**src/rtl/reg_dump_sequencer.sv**
```systemverilog
// rtl/reg_dump_sequencer.sv - steps the CPU register observation select and streams captured words
//
// On a start pulse, walks reg_obs_sel from FIRST_REG to LAST_REG. For each index it
// waits SETTLE_CYCLES edges, captures reg_obs_data, and offers the word on a
// valid/ready stream tagged with the index.
//
// Optional feature macro: REG_DUMP_CHECKSUM_EN adds a running XOR of captured words.
//
// Ports:
//   clk, rst_n        clock, asynchronous active-low reset
//   start             begin a dump (sampled only when idle)
//   reg_obs_data      observation data returned by the CPU
//   reg_obs_sel       observation select driven to the CPU
//   out_valid/ready   output stream handshake
//   out_idx/out_data  register index and captured value
//   busy              dump in progress
//   done              one-cycle pulse after the last word is accepted
//   checksum          XOR of this dump's words (REG_DUMP_CHECKSUM_EN only)
module reg_dump_sequencer #(
   parameter int FIRST_REG     = 0,
   parameter int LAST_REG      = 31,
   parameter int SETTLE_CYCLES = 1
) (
   input  logic        clk,
   input  logic        rst_n,
   input  logic        start,
   input  logic [31:0] reg_obs_data,
   output logic [4:0]  reg_obs_sel,
   output logic        out_valid,
   input  logic        out_ready,
   output logic [4:0]  out_idx,
   output logic [31:0] out_data,
   output logic        busy,
   output logic        done
`ifdef REG_DUMP_CHECKSUM_EN
   ,
   output logic [31:0] checksum
`endif
);

   // Counter only has to hold SETTLE_CYCLES-1.
   localparam int CW = (SETTLE_CYCLES > 1) ? $clog2(SETTLE_CYCLES) : 1;
   localparam logic [CW-1:0] CNT_LOAD  = CW'(SETTLE_CYCLES - 1);
   localparam logic [4:0]    FIRST_IDX = 5'(FIRST_REG);
   localparam logic [4:0]    LAST_IDX  = 5'(LAST_REG);

   typedef enum logic [1:0] {
      IDLE   = 2'd0,
      SETTLE = 2'd1,
      EMIT   = 2'd2
   } state_t;

   state_t        state;
   logic [CW-1:0] settle_cnt;

   always_ff @(posedge clk or negedge rst_n) begin
      if (!rst_n) begin
         state       <= IDLE;
         settle_cnt  <= '0;
         reg_obs_sel <= '0;
         out_valid   <= 1'b0;
         out_idx     <= '0;
         out_data    <= '0;
         busy        <= 1'b0;
         done        <= 1'b0;
`ifdef REG_DUMP_CHECKSUM_EN
         checksum    <= '0;
`endif
      end else begin
         done <= 1'b0;
         case (state)
            IDLE: begin
               // Also reached during the done cycle, so a start held there
               // chains straight into the next dump.
               if (start) begin
                  reg_obs_sel <= FIRST_IDX;
                  settle_cnt  <= CNT_LOAD;
                  busy        <= 1'b1;
                  state       <= SETTLE;
`ifdef REG_DUMP_CHECKSUM_EN
                  checksum    <= '0;
`endif
               end
            end
            SETTLE: begin
               if (settle_cnt == '0) begin
                  out_data  <= reg_obs_data;
                  out_idx   <= reg_obs_sel;
                  out_valid <= 1'b1;
                  state     <= EMIT;
`ifdef REG_DUMP_CHECKSUM_EN
                  checksum  <= checksum ^ reg_obs_data;
`endif
               end else begin
                  settle_cnt <= settle_cnt - 1'b1;
               end
            end
            EMIT: begin
               if (out_valid && out_ready) begin
                  out_valid <= 1'b0;
                  // Terminate by comparison so LAST_REG=31 never wraps the select.
                  if (reg_obs_sel == LAST_IDX) begin
                     busy  <= 1'b0;
                     done  <= 1'b1;
                     state <= IDLE;
                  end else begin
                     reg_obs_sel <= reg_obs_sel + 5'd1;
                     settle_cnt  <= CNT_LOAD;
                     state       <= SETTLE;
                  end
               end
            end
            default: state <= IDLE;
         endcase
      end
   end

endmodule

```
**config.mk**
```make
export PLATFORM = ihp-sg13g2
export DESIGN_NAME = reg_dump_sequencer
export DESIGN_NICKNAME = d
export VERILOG_FILES = /design/src/rtl/reg_dump_sequencer.sv
export SDC_FILE = /design/constraint.sdc
export NUM_CORES = 1
export LEC_CHECK = 0
export BUFFER_PORTS_ARGS = -buffer_cell sg13g2_buf_4
export CORE_ASPECT_RATIO = 1.4
export CORE_MARGIN = 25
export CORE_UTILIZATION = 48
export CTS_CLUSTER_SIZE = 8
export DETAILED_ROUTE_END_ITERATION = 12
export PLACE_DENSITY = 0.77
export SLEW_MARGIN = 20
export SYNTH_ARGS = -nofsm -noshare
export SYNTH_HDL_FRONTEND = slang
export SYNTH_SLANG_ARGS = --single-unit
```
**constraint.sdc**
```tcl
create_clock -name clk -period 1.1 [get_ports clk]
set_clock_uncertainty 0.05 [all_clocks]
set_input_delay 0.165 -clock clk [delete_from_list [all_inputs] [get_ports clk]]
set_output_delay 0.165 -clock clk [all_outputs]
set_load 0.005 [all_outputs]
```
==> metrics.cfg, run 1 <==
[run_status]
status = completed

[yosys]
synth_area_per_cell_um2 = 26.8
syn_area_um2 = 3350
ys_types = 19
synth_fp_nets = 161
yosys-top-cells-area = dfrbpq_1 69%, mux2_1 20%, a21oi_1 1.4%
synth-seq-cells = 47
synth_top_area_share_pct = 68.6
synth_seq_area_share_pct = 68.6
synth_area_leader_cell = dfrbpq_1
yosys_warnings = 1
postSynthCellCount = 125

[die]
core-area_um2 = 6620
start_util_pct = 50.7
row_count = 25
die_area_um2 = 18000
ios = 81
tap_cells = 0
die_w_um = 121
die_y_um = 149

[drt]
wl_metal2_um = 4700
remaining_drc_errors = 0
dr.max_layer_used = Metal4
postRouteAntennaNets = 0
wl_metal3_um = 2680
wirelength_um = 7530
viasPerCell = 5.60
num_vias = 1277
drtIter0Drc = 60
routed-wl-metal4_um = 156
wl_per_cell_um = 33.0
firstDrtPassIters = 4

[timing]
max_freq_mhz = 986
finalCritPeriodShare_pct = 92.2
drv_fanout = 0
slew_headroom_pct = 91.2
setup_viol_count_final = 0
final_max_slew_viol_count = 0
setup_ws_ns = 0.0857
rsz0062_at_grt = no
finalHoldViolCount = 0
setup_tns_ns = 0
finalWorstPathRequiredPeriod_ns = 1.01
worst_pin_slew_ns = 0.221

[setup_path]
required_ns = 1.15
crit_buf_inv = 2
worstSetupPathType = reg -> reg
slowest_delay_ns = 0.21
cp_cell_sequence = nor2b_1 > buf_2 > buf_1 > mux2_1
worstSetupEndpointType = flip-flop
path_depth = 4
rr_worst_depth = 4
cpLargestDelayFamily = buffers and inverters
start_kind = flip-flop
crit_path_max_fanout = 6
arrival_ns = 1.07
cp_slowest_cell = dfrbpq_1

[grt]
grt.total_usage_pct = 5.95
globalRoute.totalOverflow = 0
grt_max_degree = 9
antenna_found_initial = 0
grt_pass1_wl_um = 10900
grt_pass1_vias = 1391

[clocking]
insertion_delay_ns = 0.22
hold_buffers = 0
ctsRootBufferMaster = buf_4
cts_made_buffers = 9
htree_levels = 3
cts_setup_buffers = 0
cts_tree = done
post_cts_resized = 0
cts_sinks = 47
clkTransAtPathRegs_ns = 0.04
cts_buffer_depth = 2

[power_and_ir_drop]
switching_share_pct = 20.7
p_clk_share_pct = 10.2
p_int_uw = 5050
vdd_ir_drop_max_v = 0.00762
pwr-share-seq_pct = 57.5
power_density_nw_per_um2 = 1340
p_sw_uw = 1320
p_comb_share_pct = 32.4
leakagePower_uw = 0.159

[placement]
dp.cells = 218
gp_congestion = 0.550
pre_cts_slack_ns = 0.0924
dp_hpwl_um = 6400
io_buffers = 80
placed_area_um2 = 4620

[finish]
syn2layout_area_growth_pct = 41.9
layout_commonest_cell = buf_4
design_area_um2 = 4760
fin_cells = 228
layout_common_cells = 89 x buf_4, 47 x dfrbpq_1, 37 x mux2_1
nNetsFinal = 265
drive_above_1_share_pct = 42.5
antennaDiodeCount = 0

[flow_run]
drv_cap = 0

[worst_hold_path]
hp-class = in -> reg
hold_depth = 2

[path summary, 6_finish.rpt]
check,slack (ns),to,from
max in group asynchronous,0.55,out_data[25],rst_n
worst max-delay path,0.09,out_idx[0],state[0]
min in group asynchronous,0.09,out_idx[3],rst_n
worst max register to register,0.09,out_idx[0],state[0]
worst min register to register,0.27,out_data[9],out_data[9]
worst min-delay path,0.08,out_data[27],reg_obs_data[27]
[flip-flops by register name (all words and copies together) (netlist names)]
register and count:
done 1, out_data 32, busy 1, reg_obs_sel 5
out_idx 5, out_valid 1, state 2
[routing by layer]
layer	global-route usage [%]	vias up
Metal1	-	687
Metal2	17.9	565
Metal3	7.16	25
Metal4	0	0
Metal5	0	-
[cells by family (layout without fill, tap and decap cells)]
group	Yosys count	after routing	share of synthesized area, %
AND/OR/NAND/NOR	25	25	6.60
flip-flops	47	47	68.6
multiplexers	37	37	20.0
AO/OA/AOI/OAI	9	9	2.76
buffers and inverters	7	110	2.00
[power by group through the flow]
stage | clock (uW) | combinational [uW] | sequential (uW)
global placement | 0 | 2040 | 3670
global route | 728 | 2230 | 3730
CTS | 665 | 2110 | 3670
floorplan | 0 | 881 | 3640
detailed placement | 0 | 2100 | 3700
finish | 648 | 2060 | 3660
[area by class of cell]
| cell class | count | area, um^2 |
|---|---|---|
| Sequential cell | 47 | 2300 |
| Fill cell | 287 | 1860 |
| Timing Repair Buffer | 97 | 1310 |
| Multi-Input combinational cell | 71 | 992 |
| Clock buffer | 9 | 131 |
| Inverter | 3 | 16.3 |
| Clock inverter | 1 | 5.44 |
[cell usage after synthesis]
library cell   n
nand2b_1       4
or2_1          2
and2_1         2
a221oi_1       1
and3_1         2
mux2_1        37
o21ai_1        1
a21o_1         1
buf_2          3
nor2_1         5
a22oi_1        1
nor3_1         1
nand3_1        4
buf_8          1
inv_1          3
nand2_1        2
a21oi_1        5
nor2b_1        3
dfrbpq_1      47
[stage by stage]
step | hold WS (ns) | power [uW] | util (%)
after floorplan | 0.212 | 4530 | -
after global placement | 0.261 | 5700 | 69.7
after detailed placement | 0.262 | 5800 | 69.7
after CTS | 0.0687 | 6450 | 71.8
after global routing | 0.0532 | 6680 | 71.9
final | 0.0778 | 6370 | 71.9
No activity file was read; power rests on OpenSTA's default activity.
==> inputs of run 2 (changes only) <==
--- a/config.mk
+++ b/config.mk
@@ -12,6 +12,7 @@
 export CTS_CLUSTER_SIZE = 8
 export DETAILED_ROUTE_END_ITERATION = 12
 export PLACE_DENSITY = 0.77
+export RECOVER_POWER = 50
 export SLEW_MARGIN = 20
 export SYNTH_ARGS = -nofsm -noshare
 export SYNTH_HDL_FRONTEND = slang
==> run 2 against run 1 <==
  * Critical path depth unchanged
  * Clock power is essentially flat
  * Wire length is 0.21% higher
  * Sequential cell count stayed put
  * Setup slack got worse by 0.0019 ns
  * Fmax decreased by 0.19%
  * Die area stayed put
  * Final cell count unchanged
  * Register-to-register slack barely moved
  * Cell area is 0.57% lower
  * Clock-buffer cell count stayed put
  * Combinational power decreased by 3%
  * Critical path type unchanged
  * Critical endpoint unchanged
  * Largest cell class unchanged
==> metrics.cfg, run 2 (synthesis results as in run 1) <==
[run_status]
status = completed

[clocking]
insertion_delay_ns = 0.22
cts_made_buffers = 9
clkTransAtPathRegs_ns = 0.04
cts_tree = done
cts_sinks = 47
cts_buffer_depth = 2
htree_levels = 3
ctsRootBufferMaster = buf_4

[timing]
max_freq_mhz = 984
setup_viol_count_final = 0
final_max_slew_viol_count = 0
holdWs_ns = 0.0773
finalCritPeriodShare_pct = 92.4
finalWorstPathRequiredPeriod_ns = 1.02
setup_tns_ns = 0
worst_pin_slew_ns = 0.221
drv_fanout = 0
slew_headroom_pct = 91.2
finalHoldViolCount = 0
rsz0062_at_grt = no

[die]
die_area_um2 = 18000
row_count = 25
die_y_um = 149
start_util_pct = 50.7
die_w_um = 121
ios = 81
core-area_um2 = 6620
tap_cells = 0

[drt]
num_vias = 1300
drtIter0Drc = 48
viasPerCell = 5.70
firstDrtPassIters = 4
wl_per_cell_um = 33.1
remaining_drc_errors = 0
wirelength_um = 7550
postRouteAntennaNets = 0

[power_and_ir_drop]
power_density_nw_per_um2 = 1330
p_sw_uw = 1290
vdd_ir_drop_max_v = 0.00762
pwr-share-seq_pct = 57.8
switching_share_pct = 20.6
p_clk_share_pct = 10.3
p_comb_share_pct = 31.9
leakagePower_uw = 0.156
p_int_uw = 4980

[finish]
syn2layout_area_growth_pct = 41.0
drive_above_1_share_pct = 31.1
multi_input_area_um2 = 992
design_area_um2 = 4730
ff_latch_area_um2 = 2300
nNetsFinal = 265
layout_commonest_cell = buf_4
largest_register_ffs = 32
fill_cells = 289
layout_common_cells = 66 x buf_4, 47 x dfrbpq_1, 37 x mux2_1
reg.largest.list = out_data: 32 flops, out_idx: 5 flops, reg_obs_sel: 5 flops
largest_register = out_data
antennaDiodeCount = 0

[grt]
grt_max_degree = 9
grt-busiest-layer = Metal2
grt.total_usage_pct = 5.95
metal3_usage_pct = 7.16
grt_pass1_vias = 1391
antenna_found_initial = 0
metal2_usage_pct = 17.9
use_metal4_pct = 0
globalRoute.totalOverflow = 0
grt_pass1_wl_um = 10900

[placement]
gp_congestion = 0.550
io_buffers = 80
dp_hpwl_um = 6400
placed_area_um2 = 4620

[setup_path]
start_kind = flip-flop
required_ns = 1.15
worstSetupPathType = reg -> reg
arrival_ns = 1.07
crit_path_max_fanout = 6
worstSetupEndpointType = flip-flop

[flow_run]
drv_cap = 0

[worst_hold_path]
hp-class = in -> reg

run 2: changes by cell type in the layout (fill, tap and decap cells not counted), sizes merged:
cell / delta
dlygate4sd2: +22
buf: -22
run 2: layout make-up:
cell class,count,area share [%]
Multi-Input combinational cell,71,21.0
Inverter,3,0.345
Clock buffer,9,2.76
Timing Repair Buffer,97,27.1
Sequential cell,47,48.7
Clock inverter,1,0.115
run 2: final timing paths:
kind                                  startpoint  cells after the start      endpoint  slack [ns]
worst max-delay path                    state[0]                      4    out_idx[0]        0.08
worst max register to register          state[0]                      4    out_idx[0]        0.08
min in group asynchronous                  rst_n                      1    out_idx[3]        0.19
worst min register to register      out_data[21]                      1  out_data[21]        0.27
max in group asynchronous                  rst_n                      3   out_data[4]        0.32
worst min-delay path            reg_obs_data[27]                      2  out_data[27]        0.08
run 2: power groups by stage:
stage | sequential, uW | clock, uW | combinational, uW
after global placement | 3670 | 0 | 2040
final | 3630 | 649 | 2000
after detailed placement | 3700 | 0 | 2100
after floorplan | 3640 | 0 | 881
after CTS | 3670 | 665 | 2110
after global routing | 3700 | 728 | 2170
run 2: routing by layer:
layer / routed length [um] / vias to the layer above
Metal5: 0 / -
Metal1: - / 684
Metal2: 4680 / 590
Metal3: 2700 / 26
Metal4: 171 / 0
run 2: worst max-delay path, cell delays in order (launching register included):
cell and delay [ns]:
dfrbpq_1 0.21, nor2b_1 0.13, buf_2 0.15, buf_1 0.16, mux2_1 0.20
run 2: timing repair:
action / CTS / global route
resized for setup: 0 / 1
endpoints found under the hold margin: 0 / 0
setup buffers: 0 / 0
hold buffers: 0 / 0
endpoints found under the setup margin: 0 / 2
run 2: stage by stage:
step                utilization [%]  std cells  total power [uW]  setup WS (ns)
floorplan                         -        125              4530          0.185
global placement               69.7        218              5700          0.136
detailed placement             69.7        218              5800         0.0924
CTS                            71.8        228              6450         0.0770
global route                   71.5        228              6590         0.0116
finish                         71.5        228              6280         0.0837
==> inputs of run 3 (changes only) <==
--- a/config.mk
+++ b/config.mk
@@ -13,6 +13,7 @@
 export DETAILED_ROUTE_END_ITERATION = 12
 export PLACE_DENSITY = 0.77
 export RECOVER_POWER = 50
+export SETUP_SLACK_MARGIN = 0.1
 export SLEW_MARGIN = 20
 export SYNTH_ARGS = -nofsm -noshare
 export SYNTH_HDL_FRONTEND = slang
==> run 3 against run 2 <==
  * Clock power about the same
  * Non-clock buffer count rose by 1
  * Final cell count is 0.44% higher
  * Critical path type unchanged
  * First-iteration DRC count increased by 8.3%
  * Power increased by 1.3%
==> metrics.cfg, run 3 (synthesis results as in run 1) <==
[timing]
finalCritPeriodShare_pct = 88.5
drv_fanout = 0
max_freq_mhz = 1030
final_max_slew_viol_count = 0
setup_viol_count_final = 0
rsz0062_at_grt = yes
holdWs_ns = 0.0770
slew_headroom_pct = 90.3
finalWorstPathRequiredPeriod_ns = 0.973
worst_pin_slew_ns = 0.242
finalHoldViolCount = 0
setup_tns_ns = 0

[die]
core-area_um2 = 6620
tap_cells = 0
die_area_um2 = 18000
start_util_pct = 50.7
row_count = 25
ios = 81
die_w_um = 121
die_y_um = 149

[grt]
globalRoute.totalOverflow = 0
grt.total_usage_pct = 5.95
grt_pass1_wl_um = 10900
grt_max_degree = 9
grt_pass1_vias = 1392
antenna_found_initial = 0

[finish]
reg.largest.list = out_data: 32 flops, out_idx: 5 flops, reg_obs_sel: 5 flops
fin_cells = 229
layout_common_cells = 71 x buf_4, 44 x dfrbpq_1, 37 x mux2_1
syn2layout_area_growth_pct = 42.6
antennaDiodeCount = 0
layout_commonest_cell = buf_4
drive_above_1_share_pct = 34.5
largest_register = out_data
largest_register_ffs = 32
fin_util_pct = 72.2
nNetsFinal = 266
fill_cells = 286

[power_and_ir_drop]
p_int_uw = 5050
pwr-share-seq_pct = 57.2
p_sw_uw = 1310
leakagePower_uw = 0.155
vdd_ir_drop_max_v = 0.00881
power_density_nw_per_um2 = 1330
switching_share_pct = 20.6
p_comb_share_pct = 32.6
p_clk_share_pct = 10.2

[setup_path]
required_ns = 1.16
startpoint = state[1]
cp-endpoint = reg_obs_sel[1]
reg2reg_slack_ns = 0.13
rr_worst_depth = 4
start_kind = flip-flop
worstSetupPathType = reg -> reg
rr_endpoint = reg_obs_sel[1]
arrival_ns = 1.04
crit_path_max_fanout = 5
r2r_start = state[1]
worstSetupEndpointType = flip-flop

[clocking]
ctsRootBufferMaster = buf_4
htree_levels = 3
cts_tree = done
clkTransAtPathRegs_ns = 0.04
cts_buffer_depth = 2
cts_made_buffers = 9
cts_sinks = 47
insertion_delay_ns = 0.22

[placement]
dp.cells = 218
gp_congestion = 0.550
io_buffers = 80
dp_hpwl_um = 6400

[flow_run]
drv_cap = 0

[drt]
firstDrtPassIters = 4
remaining_drc_errors = 0
wl_per_cell_um = 33.1
postRouteAntennaNets = 0
wirelength_um = 7590
drtIter0Drc = 52
viasPerCell = 5.75
num_vias = 1317

[run_status]
status = completed

[worst_hold_path]
hp-class = in -> reg

run 3: timing repair:
action                                  CTS  global route
endpoints found under the setup margin   20            38
resized for setup                         4            10
setup buffers                             0             1
hold buffers                              0             0
pin swaps                                 0             4
run 3: worst min path at each step:
stage	startpoint	end	slack, ns	cells past startpoint
final	reg_obs_data[27]	out_data[27]	0.08	2
after global routing	reg_obs_data[30]	out_data[30]	0.05	2
after CTS	reg_obs_data[27]	out_data[27]	0.07	2
after detailed placement	out_data[17]	out_data[17]	0.26	1
after global placement	out_data[6]	out_data[6]	0.26	1
after floorplan	rst_n	busy	0.21	0
run 3: routing by layer:
layer   vias up  global-route usage, %  part of all wire [%]  wire length (um)
Metal5        -                      0                  0.28                21
Metal4        4                      0                   1.8               138
Metal3       30                   7.18                    35              2670
Metal2      600                   17.9                    63              4760
Metal1      683                      -                     -                 -
run 3: final cells by class:
type	instances	area [um^2]	share of cell area [%]
clock inverters	1	5.44	0.114
flip-flops and latches	47	2310	48.3
inverters	3	16.3	0.341
repair buffers	98	1330	27.7
multi-input cells	71	996	20.8
clock buffers	9	131	2.73
run 3: power by group through the flow:
stage	combinational, uW	clock, uW	sequential, uW
after global routing	2240	728	3700
after floorplan	881	0	3640
after global placement	2040	0	3670
final	2070	650	3630
after CTS	2130	665	3670
after detailed placement	2100	0	3700
run 3: worst max-delay path, stage by stage, from the launching register on:
cell and delay, ns:
dfrbpq_2 0.21, nand2b_1 0.10, a221oi_1 0.26, nand3_1 0.15, nor2b_1 0.09
run 3: through the flow:
| step | setup slack, ns | total power, uW | cell area [um^2] |
|---|---|---|---|
| finish | 0.127 | 6360 | 4780 |
| global route | 0.0696 | 6670 | 4780 |
| CTS | 0.110 | 6470 | 4760 |
| detailed placement | 0.0924 | 5800 | 4620 |
| global placement | 0.136 | 5700 | 4620 |
| floorplan | 0.185 | 4530 | 3350 |
